### src/rtl/coin_input_conditioner.sv
// Coin/buy input conditioner: synchronises and debounces the raw vending-machine
// lines, then arbitrates them into single-cycle, guard-spaced coin/buy pulses.
module coin_input_conditioner #(
    parameter int DB_CYCLES  = 4,
    parameter int GAP_CYCLES = 2,
    parameter int CNT_W      = 8
) (
    input  logic             clk,
    input  logic             rst,
    input  logic             coin_raw,
    input  logic             buy_raw,
    output logic             coin,
    output logic             buy,
    output logic             busy,
    output logic [CNT_W-1:0] coin_total,
    output logic             drop_err
);

    localparam int DCW = $clog2(DB_CYCLES);
    localparam int GCW = (GAP_CYCLES > 1) ? $clog2(GAP_CYCLES) : 1;
    localparam logic [DCW-1:0] DB_LAST  = DCW'(DB_CYCLES - 1);
    localparam logic [GCW-1:0] GAP_LAST = GCW'(GAP_CYCLES - 1);

    typedef enum logic {IDLE, GAP} state_t;

    // channel 0 = coin, channel 1 = buy
    logic [1:0]     sync_p0;
    logic [1:0]     sync_p1;
    logic [1:0]     db;
    logic [1:0]     rise;
    logic [DCW-1:0] db_cnt [2];

    state_t         state;
    state_t         state_nxt;
    logic [GCW-1:0] gap_cnt;
    logic           gap_done;
    logic           coin_req;
    logic           buy_req;
    logic           grant_coin;
    logic           grant_buy;

    // ---- stage p0/p1: two-flop synchroniser
    always_ff @(posedge clk) begin
        if (rst) begin
            sync_p0 <= '0;
            sync_p1 <= '0;
        end else begin
            sync_p0 <= {buy_raw, coin_raw};
            sync_p1 <= sync_p0;
        end
    end

    // ---- debounce: accept a level after DB_CYCLES consecutive differing samples
    always_ff @(posedge clk) begin
        for (int i = 0; i < 2; i++) begin
            if (rst) begin
                db[i]     <= 1'b0;
                db_cnt[i] <= '0;
            end else if (sync_p1[i] != db[i]) begin
                if (db_cnt[i] == DB_LAST) begin
                    db[i]     <= ~db[i];
                    db_cnt[i] <= '0;
                end else begin
                    db_cnt[i] <= db_cnt[i] + DCW'(1);
                end
            end else begin
                db_cnt[i] <= '0;
            end
        end
    end

    // A rising edge is flagged on the same posedge that db goes high.
    always_comb begin
        rise = '0;
        for (int i = 0; i < 2; i++) begin
            rise[i] = sync_p1[i] & ~db[i] & (db_cnt[i] == DB_LAST);
        end
    end

    // ---- arbiter FSM
    assign gap_done = (gap_cnt == GAP_LAST);

    always_ff @(posedge clk) begin
        if (rst) state <= IDLE;
        else     state <= state_nxt;
    end

    always_comb begin
        state_nxt = state;
        case (state)
            IDLE:    if (coin_req | buy_req) state_nxt = GAP;
            GAP:     if (gap_done)           state_nxt = IDLE;
            default: state_nxt = IDLE;
        endcase
    end

    always_comb begin
        grant_coin = (state == IDLE) & coin_req;
        grant_buy  = (state == IDLE) & ~coin_req & buy_req;
    end

    always_ff @(posedge clk) begin
        if (rst || state != GAP || gap_done) gap_cnt <= '0;
        else                                 gap_cnt <= gap_cnt + GCW'(1);
    end

    // ---- requests, pulses and status
    always_ff @(posedge clk) begin
        if (rst) begin
            coin_req   <= 1'b0;
            buy_req    <= 1'b0;
            drop_err   <= 1'b0;
            coin       <= 1'b0;
            buy        <= 1'b0;
            coin_total <= '0;
        end else begin
            coin_req <= rise[0] | (coin_req & ~grant_coin);
            buy_req  <= rise[1] | (buy_req & ~grant_buy);
            // an edge arriving while its request is still latched is lost
            drop_err <= drop_err | (rise[0] & coin_req & ~grant_coin)
                                 | (rise[1] & buy_req & ~grant_buy);
            coin     <= grant_coin;
            buy      <= grant_buy;
            if (grant_coin && !(&coin_total)) coin_total <= coin_total + CNT_W'(1);
        end
    end

    assign busy = (state != IDLE) | coin_req | buy_req;

endmodule

### config.mk
export PLATFORM = asap7
export DESIGN_NAME = coin_input_conditioner
export DESIGN_NICKNAME = d
export VERILOG_FILES = /design/src/rtl/coin_input_conditioner.sv
export SDC_FILE = /design/constraint.sdc
export NUM_CORES = 1
export LEC_CHECK = 0
export BUFFER_PORTS_ARGS = -buffer_cell BUFx2_ASAP7_75t_R
export CAP_MARGIN = 20
export CORE_UTILIZATION = 49
export CORNER = BC
export CTS_CLUSTER_SIZE = 20
export DETAILED_ROUTE_END_ITERATION = 8
export GPL_TIMING_DRIVEN = 0
export PLACE_DENSITY = 0.81
export RECOVER_POWER = 50
export SLEW_MARGIN = 10
export SYNTH_ARGS = -nofsm -noshare
export SYNTH_HDL_FRONTEND = slang
export SYNTH_SLANG_ARGS = --single-unit
### constraint.sdc
# times in ps, capacitances in fF
create_clock -name clk -period 176 [get_ports clk]
set_input_delay 8.8 -clock clk [delete_from_list [all_inputs] [get_ports clk]]
set_output_delay 8.8 -clock clk [all_outputs]
set_load 10 [all_outputs]
==> summary.md, run 1 <==
| Metric | Value |
|---|---|
| Status | complete, but fails checks |
| Failing checks | negative hold slack |
| VDD IR max | 10220 uV |
| Final core utilization | a little over three fifths |
| Total congestion overflow | 0 |
| Largest net degree at the start of global routing | 15 |
| Synth top area cells | DFFHQNx1 50%, NOR2x1 5.4%, INVx1 4.8%, XOR2x2 4.4%, OA211x2 4.0% |
| Final hold violations | 2 |
| Area grow syn2layout | 19.37% |
| Post-synthesis cell count | 106 |
| Crit Path Max Fanout | 8 |
| WS Path Type | flop to output pin |
| M4 WL post-DR | between 10 and 15 um |
| Max_slew headroom | between 80 and 90% |
| Period Utilization, post-route | between 90 and 100% |
| Antenna cells | 0 |
| Final HPWL DP | roughly 150 um |
| Most frequent cells in the layout | 24 x BUFx2, 24 x DFFHQNx1, 17 x INVx1, 9 x NOR2x1 |
| Min Tclk post-route | between 150 and 200 ps |
| Nature of the critical path endpoint | output pin |
| Slew @ Worst Pin | around 42 ps |
| Core Region | roughly 28 sq um |
| Dpl cells | approximately 160 |
| Die footprint | 55.85 sq um |
| M3 WL | 99 um |
| Sink Count | 25 |
| Biggest area consumer among synthesized cells | DFFHQNx1 |
| Pwr Total | between 0.0003 and 0.0004 W |
| Top Ports | 16 |
| Synth Warn # | 1 |
| Design Area, Final | around 18 sq um |
| Post-route setup TNS | 0 ps |
| Share of cells above drive strength 1 | between 30% and 40% |
| Initial Utilization | 53.00% |
| CTS tree | done |
| Die Span X | about 7.5 um |
| Worst EP required | approximately 170 ps |
| Root Driver | BUFx2 |
| Final number of setup-violating endpoints | 0 |
| Worst Skew | 3.208 ps |
| DRC | 0 |
| Post-synth cell types | 25 |
| CTS max path bufs | 2 |
| Non-Filler Instances | between 150 and 200 |
| # rows | 19 |
| # Post-CTS Setup Buffers | 0 |
| Max Slew Vio Count | 0 |
| Synthesized net count | 110 |
| Post-DRT Antenna Nets | 0 |
| Seq/Total Area, Yosys | 49.65% |
| Register-to-Register Path Depth | 5 |
| Total number of vias | about 910 |
| RSZ-0062 raised after global routing | false |
| Total of max-cap violations | 0 |
| Vias in the first global route | 926 |
| Post-synth top area share | 49.65% |
| Port buffer count | 14 |
| Die Y-Extent | 7.473 um |
| Hold slack | -0.1592 ps |
| Placed cell areas | around 17 sq um |
| LEAKAGE | around 11 nW |
| Post-layout nets | around 130 |
| FMAX | just under 6000 MHz |
| Routed vias/inst | approximately 5.4 |
| Hold Path Stages | 3 |
| Startpoint type of the worst setup path | flop |
| Iteration-0 DRC Markers | 24 |
| Clock Latency Late Sink | between 30 and 40 ps |
| Total routed wirelength | roughly 200 um |
| FF/Latch Area | 7.305 sq um |
| Wire length on M2 | approximately 84 um |
| Pre-antenna DRT Iters | 2 |
| CTS H-tree lvls | 1 |
| Multi-input logic area | a little over 6 sq um |
| Routability-driven placement congestion ratio | a little under 0.5 |
| Power Density | between 20000 and 25000 nW/um^2 |
| Avg Cell Area, Syn | between 0.1 and 0.15 sq um |
| CTS Buf Count | 3 |
| FF+latch count, synth | 25 |
| Total GRT Usage | under 10% |
| WP data arrival | ~160 ps |
| WL per Instance | 1.222 um |
| Fillers | around 160 |
| Syn Std Cell Area | 14.68 sq um |
| Hold Path Class | primary input to flop |
| CTS clk-pin slew, worst paths | approximately 31 ps |
| First-pass GRT wire length | 361 um |
-- registers in the layout, summed over array words and instances (netlist names), 2 cells and up --
register    count
db_cnt          4
db              2
sync_p0         2
sync_p1         2
coin_total      8
-- synthesized netlist by cell type --
cell       n
BUFx6f     1
OA221x2    1
AO21x1     3
XOR2x2     4
AO21x2     1
OR2x2      1
OR5x1      1
AND4x1     3
OR4x2      1
OA21x2     3
AND2x2     3
OR3x1      4
BUFx4f     1
AND3x1     6
DFFHQNx1  25
INVx6      1
INVx1     16
NOR2x1     9
INVx2      1
NAND2x1    6
OR4x1      2
OA211x2    5
AOI21x1    4
BUFx2      1
AND3x2     3
-- timing repair --
action	in CTS	in global routing
endpoints found under the hold margin	8	0
resized for setup	0	1
endpoints found under the setup margin	0	2
hold buffers	5	0
-- cell type report --
class	count	share of cell area, %
plain buffers	3	1.664
clock buffers	4	2.579
inverters	18	4.576
multi-input cells	60	35.27
flip-flops and latches	25	41.68
well taps	38	6.323
repair buffers	19	7.903
-- critical path, cell delays in order, from the launching register on --
cell and delay (ps):
DFFHQNx2 55, INVx1 17, OR3x1 24, BUFx2 26
-- metal layers --
layer	share of wire, %	vias up	track usage (%)
M1	-	394	-
M2	41	470	9.275
M3	49	30	10.05
M4	5.9	11	2.246
M5	3.4	0	2.069
M6	0	0	0
M7	0	-	0
-- stage by stage --
stage,worst slack (ps),hold WS [ps]
6_report,6.515,-0.1592
5_1_grt,0.3870,0.09120
4_1_cts,1.102,3.195
3_5_place_dp,3.981,22.61
3_3_place_gp,3.857,22.54
2_1_floorplan,8.438,10.95
-- power breakdown --
group | total, W | switching [W] | internal (W)
combinational | 0.0000131 | 0.00000649 | 0.00000662
sequential | 0.000216 | 0.00000187 | 0.000215
clock | 0.000128 | 0.0000655 | 0.0000620
-- worst paths after layout --
kind                                              endpoint                  startpoint  slack (ps)
worst min register to register       sync_p1[0]$_SDFF_PP0_       sync_p0[0]$_SDFF_PP0_          35
worst min-delay path                   coin_req$_SDFF_PP0_                         rst        -0.2
worst max register to register  coin_total[2]$_SDFFE_PP0P_  coin_total[0]$_SDFFE_PP0P_           9
worst max-delay path                                  busy            state$_SDFF_PP0_           7
-- logic make-up after synthesis --
kind of cell	after synthesis	share of synthesized area, %
compound gates	17	13.31
xor+xnor	4	4.369
buf+inv	21	8.242
flops	25	49.65
simple gates	39	24.43
Power figures use the tool's default switching activity.
==> run 2: changes to the inputs <==
--- a/config.mk
+++ b/config.mk
@@ -5,6 +5,7 @@
 export SDC_FILE = /design/constraint.sdc
 export NUM_CORES = 1
 export LEC_CHECK = 0
+export ABC_AREA = 1
 export BUFFER_PORTS_ARGS = -buffer_cell BUFx2_ASAP7_75t_R
 export CAP_MARGIN = 20
 export CORE_UTILIZATION = 49
==> summary.md, run 2 <==
| Metric | Value |
|---|---|
| Clock Power Share | 35.6% (about the same) |
| Post-synth ARST share | 0% (unchanged) |
| FF/Latch Area | 7.290 sq um (-0.20%) |
| Top reg by flops | coin_total |
| Die Span X | 7.692 um (+2.9%) |
| Routability-driven placement congestion ratio | 0.4671 (-3.3%) |
| WL per Instance | 1.235 um (+1.1%) |
| Pwr Total | 0.0003583 W (+0.33%) |
| Biggest area consumer among synthesized cells | DFFHQNx1 |
| Final HPWL DP | 165.9 um (+9.6%) |
| Area grow syn2layout | 18.36% |
| Initial Utilization | 52.36% (-0.64 points) |
| Syn Std Cell Area | 15.88 sq um (+8.1%) |
| CTS H-tree lvls | 1 (unchanged) |
| Max reg flops | 8 (unchanged) |
| CTS max path bufs | 2 (unchanged) |
| FF+latch count, synth | 25 (unchanged) |
| Largest net degree at the start of global routing | 15 (unchanged) |
| Comb pwr share | 4.1% (+0.4 points) |
| Commonest non-fill, non-tap cell in the layout | DFFHQNx1 |
| VDD IR max | 10300 uV (+0.69%) |
| Total number of vias | 930 (+2.8%) |
| Root Driver | BUFx2 |
| Pre-antenna DRT Iters | 2 (unchanged) |
| Synthesized net count | 120 (+9.1%) |
| Hold Path Stages | 3 (unchanged) |
| Fillers | 150 (-4.5%) |
| RSZ-0062 raised after global routing | false |
| Most frequent cells in the layout | 25 x DFFHQNx1, 24 x BUFx2, 18 x INVx1, 14 x NOR2x1, 10 x AOI21x1 |
| Biggest regs | coin_total (8), db_cnt (4) |
| Total GRT Usage | 5.127% (+0.28 points) |
| Vias in the first global route | 958 (+3.5%) |
| Register-to-Register Path Depth | 6 (+1) |
| Post-synth cell types | 22 (-12%) |
| Status | completed |
| Design Area, Final | 18.79 sq um (+7.2%) |
| Multi-input logic area | 7.363 sq um (+19%) |
| Avg Cell Area, Syn | 0.1369 sq um (-1.2%) |
| Core Region | 30.33 sq um (+9.5%) |
| Switch Pwr | 0.00007465 W (+1.1%) |
| Sequential Power Share | 60.4% (-0.2 points) |
| Power Density | 19060 nW/um^2 (-6.4%) |
| Iteration-0 DRC Markers | 11 (-54%) |
| Hold Path Class | primary input to flop |
| Post-route setup TNS | 0 ps (unchanged) |
| Post-synthesis cell count | 116 (+9.4%) |
| Final hold violations | 0 (-2) |
| Top Ports | 16 (unchanged) |
| Antenna cells | 0 (unchanged) |
| FMAX | 6153 MHz (+4.3%) |
| Total routed wirelength | 221 um (+8.3%) |
| WS Path Type | flop to output pin |
| Post-DRT Antenna Nets | 0 (unchanged) |
| # rows | 20 (+1) |
| Clock Latency Late Sink | 37 ps (about the same) |
| Die Y-Extent | 7.692 um (+2.9%) |
| Post-layout nets | 144 (+7.5%) |
| Startpoint type of the worst setup path | flop |
| CTS Buf Count | 3 (unchanged) |
| Placed cell areas | 18.06 sq um (+7.5%) |
| Cell Int Power | 0.0002836 W (+0.14%) |
| Period Utilization, post-route | 92.34% (-4.0 points) |
| Max Slew Vio Count | 0 (unchanged) |
| Seq/Total Area, Yosys | 45.91% (-3.7 points) |
| Sink Count | 25 (unchanged) |
| Worst EP required | 167 ps (about the same) |
| Total congestion overflow | 0 (unchanged) |
| Post-synth top area share | 45.91% (-3.7 points) |
| Routed vias/inst | 5.196 (-4.1%) |
| CTS clk-pin slew, worst paths | 32 ps (about the same) |
| Net Sw Frac | 20.84% (+0.15 points) |
| Slew @ Worst Pin | 56.24 ps (+13.89 ps) |
| DRC | 0 (unchanged) |
| Top-count cell post-synth | DFFHQNx1 |
| Min Tclk post-route | 162.5 ps (-6.962 ps) |
| WP data arrival | 154 ps (-7 ps) |
| Worst Skew | 4.068 ps (+0.8602 ps) |
| Nature of the critical path endpoint | output pin |
| Total of max-cap violations | 0 (unchanged) |
| Share of cells above drive strength 1 | 30.94% (-7.8 points) |
| Synth Warn # | 1 (unchanged) |
| Final number of setup-violating endpoints | 0 (unchanged) |
| Commonest cells post-synth | 25 x DFFHQNx1, 17 x INVx1, 14 x NOR2x1 |
| CTS tree | done |
| Max_slew headroom | 82.42% (-4.3 points) |
| Die footprint | 59.17 sq um (+5.9%) |
| Port buffer count | 14 (unchanged) |
| Predominant post-synthesis flop cell | DFFHQNx1 |
| Synth top area cells | DFFHQNx1 46%, NOR2x1 7.7%, AOI21x1 7.3%, INVx1 4.7%, AND3x1 4.4% |
| Crit Path Max Fanout | 5 (-3) |
| LEAKAGE | 10.73 nW (+0.14%) |
| First-pass GRT wire length | 393 um (+8.9%) |
## run 2: power by group through the flow
stage / sequential, W / combinational [W] / clock [W]
after global routing: 0.000216 / 0.0000151 / 0.000134
after floorplan: 0.000224 / 0.0000103 / 0
after CTS: 0.000216 / 0.0000148 / 0.000129
after global placement: 0.000225 / 0.0000123 / 0
final: 0.000216 / 0.0000145 / 0.000127
after detailed placement: 0.000225 / 0.0000124 / 0
## run 2: what timing repair did
| item | CTS | global route |
|---|---|---|
| hold endpoints to repair | 11 | 0 |
| setup buffers | 0 | 0 |
| resized for setup | 0 | 0 |
| hold buffers | 5 | 0 |
## run 2: kinds of logic after synthesis
group	synth area share, %
AO/OA/AOI/OAI	16.99
XOR/XNOR	4.040
buffers and inverters	7.346
flip-flops	45.91
AND/OR/NAND/NOR	25.71
## run 2: metrics by stage
step / worst slack, ps / util (%) / hold WS, ps / std cells
floorplan: 22.35 / - / 10.95 / 116
global placement: 15.40 / 59.57 / 22.54 / 170
detailed placement: 13.25 / 59.57 / 22.58 / 170
CTS: 8.891 / 62.26 / 2.190 / 179
global route: 6.582 / 61.97 / 0.5354 / 179
finish: 13.48 / 61.97 / 0.6000 / 179
## run 2: final timing paths
path	from	endpoint	slack (ps)
max	state$_SDFF_PP0_	busy	13
min	rst	drop_err$_SDFF_PP0_	0.6
max reg2reg	coin_total[0]$_SDFFE_PP0P_	coin_total[0]$_SDFFE_PP0P_	14
min reg2reg	sync_p0[0]$_SDFF_PP0_	sync_p1[0]$_SDFF_PP0_	35
## run 2: critical path, stage by stage (launching register included)
cell and delay, ps:
DFFHQNx1 53, AND2x2 25, NAND2x1 10, BUFx2 28
## run 2: routing by layer
metal / up-vias / global-route usage (%) / routed length (um)
M1: 412 / - / -
M2: 485 / 11.20 / 88
M3: 24 / 10.22 / 109
M4: 9 / 2.049 / 16
M5: 0 / 1.443 / 6
M6: 0 / 0 / 0
M7: - / 0 / 0
## run 2: area by class of cell
type	instances	share of cell area, %
multi-input combinational	68	39.18
sequential	25	38.79
timing repair buffer	19	7.370
tap	40	6.206
inverter	21	5.275
clock buffer	4	2.405
buffer	2	0.7758
==> run 3: changes to the inputs <==
--- a/config.mk
+++ b/config.mk
@@ -8,12 +8,13 @@
 export ABC_AREA = 1
 export BUFFER_PORTS_ARGS = -buffer_cell BUFx2_ASAP7_75t_R
 export CAP_MARGIN = 20
+export CORE_MARGIN = 3
 export CORE_UTILIZATION = 49
 export CORNER = BC
 export CTS_CLUSTER_SIZE = 20
 export DETAILED_ROUTE_END_ITERATION = 8
 export GPL_TIMING_DRIVEN = 0
-export PLACE_DENSITY = 0.81
+export PLACE_DENSITY = 0.69
 export RECOVER_POWER = 50
 export SLEW_MARGIN = 10
 export SYNTH_ARGS = -nofsm -noshare
==> summary.md, run 3 (synthesis gave the netlist of run 2 again) <==
| Metric | Value |
|---|---|
| Register-to-Register Path Depth | 6 (unchanged) |
| Iteration-0 DRC Markers | 18 (+7) |
| Final number of setup-violating endpoints | 0 (unchanged) |
| Total routed wirelength | 251 um (+14%) |
| WP data arrival | 194 ps (+40 ps) |
| Die Span X | 11.69 um (+52%) |
| Antenna cells | 0 (unchanged) |
| Slew @ Worst Pin | 54.03 ps (-2.214 ps) |
| DP Worst Slack | 13.15 ps (-0.1024 ps) |
| Most frequent cells in the layout | 25 x DFFHQNx1, 24 x BUFx2, 18 x INVx1, 14 x NOR2x1, 10 x AOI21x1 |
| Hold slack | -0.9346 ps (-1.535 ps) |
| Worst R2R End | coin_total[0]$_SDFFE_PP0P_ |
| VDD IR max | 16100 uV (+56%) |
| RSZ-0062 raised after global routing | false |
| Routed vias/inst | 5.296 (+1.9%) |
| # Post-CTS Setup Buffers | 0 (unchanged) |
| Non-Filler Instances | 179 (unchanged) |
| Share of cells above drive strength 1 | 30.94% (unchanged) |
| Register-to-Register Setup Slack | 12 ps (-2 ps) |
| FF/Latch Area | 7.290 sq um (unchanged) |
| Commonest non-fill, non-tap cell in the layout | DFFHQNx1 |
| Core Region | 30.33 sq um (unchanged) |
| Resize count post-CTS | 0 (unchanged) |
| DRC | 0 (unchanged) |
| Period Utilization, post-route | 93.17% (+0.83 points) |
| Worst flop-to-flop path startpoint | coin_total[0]$_SDFFE_PP0P_ |
| Post-route setup TNS | 0 ps (unchanged) |
| Top Ports | 16 (unchanged) |
| Port buffer count | 14 (unchanged) |
| Initial Utilization | 52.36% (unchanged) |
| Final worst slack | 12.02 ps (-1.458 ps) |
| Startpoint type of the worst setup path | flop |
| LEAKAGE | 10.95 nW (+2.1%) |
| Fillers | 174 (+16%) |
| Pre-antenna DRT Iters | 2 (unchanged) |
| Worst EP required | 206 ps (+39 ps) |
| Crit path launch | coin_total[0]$_SDFFE_PP0P_ |
| WS Path Type | flop to flop |
| Clock Latency Late Sink | 38 ps (about the same) |
| Die footprint | 136.7 sq um (+130%) |
| Worst Skew | 2.797 ps (-1.271 ps) |
| Total number of vias | 948 (+1.9%) |
| Failing checks | negative hold slack |
| Max_slew headroom | 83.12% (+0.69 points) |
| CTS clk-pin slew, worst paths | 33 ps (about the same) |
| CTS tree | done |
| CTS Buf Count | 3 (unchanged) |
| Hold Path Class | primary input to flop |
| Placed cell areas | 18.06 sq um (unchanged) |
| CTS H-tree lvls | 1 (unchanged) |
| Top reg by flops | coin_total |
| Post-DRT Antenna Nets | 0 (unchanged) |
| Biggest regs | coin_total (8), db_cnt (4) |
| Post-layout nets | 144 (unchanged) |
| Dpl cells | 170 (unchanged) |
| Die Y-Extent | 11.69 um (+52%) |
| First-pass GRT wire length | 414 um (+5.3%) |
| Max Slew Vio Count | 0 (unchanged) |
| Total GRT Usage | 2.333% (-2.8 points) |
| Total congestion overflow | 0 (unchanged) |
| # rows | 20 (unchanged) |
| CTS max path bufs | 2 (unchanged) |
| Total of max-cap violations | 0 (unchanged) |
| Final HPWL DP | 201.3 um (+21%) |
| Max reg flops | 8 (unchanged) |
| Multi-input logic area | 7.363 sq um (unchanged) |
| Area grow syn2layout | 19.65% |
| Design Area, Final | 19.00 sq um (+1.1%) |
| Crit Path Max Fanout | 6 (+1) |
| Root Driver | BUFx2 |
| Status | complete, but fails checks |
| Sink Count | 25 (unchanged) |
| CP Capture Point | coin_total[0]$_SDFFE_PP0P_ |
| WL per Instance | 1.402 um (+14%) |
| FMAX | 6098 MHz (-0.89%) |
| Largest net degree at the start of global routing | 16 (+1) |
| Min Tclk post-route | 164.0 ps (+1.458 ps) |
| Vias in the first global route | 927 (-3.2%) |
| Final hold violations | 5 (+5) |
| Power Density | 21100 nW/um^2 (+11%) |
| Post-CTS Hold Buffers | 5 (unchanged) |
| Routability-driven placement congestion ratio | 0.4462 (-4.5%) |
| Nature of the critical path endpoint | flop |
-- run 3: metal layers --
layer  GRT usage [%]  vias to the layer above  wire (um)  part of all wire (%)
M1                 -                      412          -                     -
M2             4.835                      503        107                    43
M3             4.564                       22        121                    48
M4            0.9889                       11         13                   5.2
M5            0.9680                        0          9                   3.6
M6                 0                        0          0                     0
M7                 0                        -          0                     0
-- run 3: how the worst min path moves through the flow --
stage                                        to  cells after the start      from  slack [ps]
final                        db[0]$_SDFFE_PP0P_                      3       rst        -0.9
after global routing         db[0]$_SDFFE_PP0P_                      3       rst        -0.7
after CTS                    db[0]$_SDFFE_PP0P_                      3       rst         0.9
after detailed placement  sync_p0[0]$_SDFF_PP0_                      2  coin_raw          23
after global placement    sync_p0[0]$_SDFF_PP0_                      2  coin_raw          23
after floorplan           sync_p0[0]$_SDFF_PP0_                      1  coin_raw          11
-- run 3: cell type report --
type | instances | share of cell area [%]
buffer | 2 | 0.7675
clock buffer | 4 | 3.454
inverter | 21 | 5.219
multi-input combinational | 68 | 38.76
sequential | 25 | 38.37
tap | 40 | 6.140
timing repair buffer | 19 | 7.291
-- run 3: metrics by stage --
stage / util [%] / power [W]
2_1_floorplan: - / 0.0002348
3_3_place_gp: 59.57 / 0.0002370
3_5_place_dp: 59.57 / 0.0002371
4_1_cts: 62.93 / 0.0004026
5_1_grt: 62.64 / 0.0004082
6_report: 62.64 / 0.0004008
-- run 3: worst max-delay path, stage by stage (launching register included) --
cell	delay (ps)
DFFHQNx1	55
NOR2x2	23
NAND2x2	21
INVx4	8
AOI21x1	24
NAND2x1	12
AOI21x1	9
-- run 3: report_power, final --
group / switching (W) / internal, W / total (W)
sequential: 0.00000169 / 0.000215 / 0.000216
clock: 0.0000707 / 0.0000993 / 0.000170
combinational: 0.00000741 / 0.00000699 / 0.0000144
total: 0.0000798 / 0.000321 / 0.000401
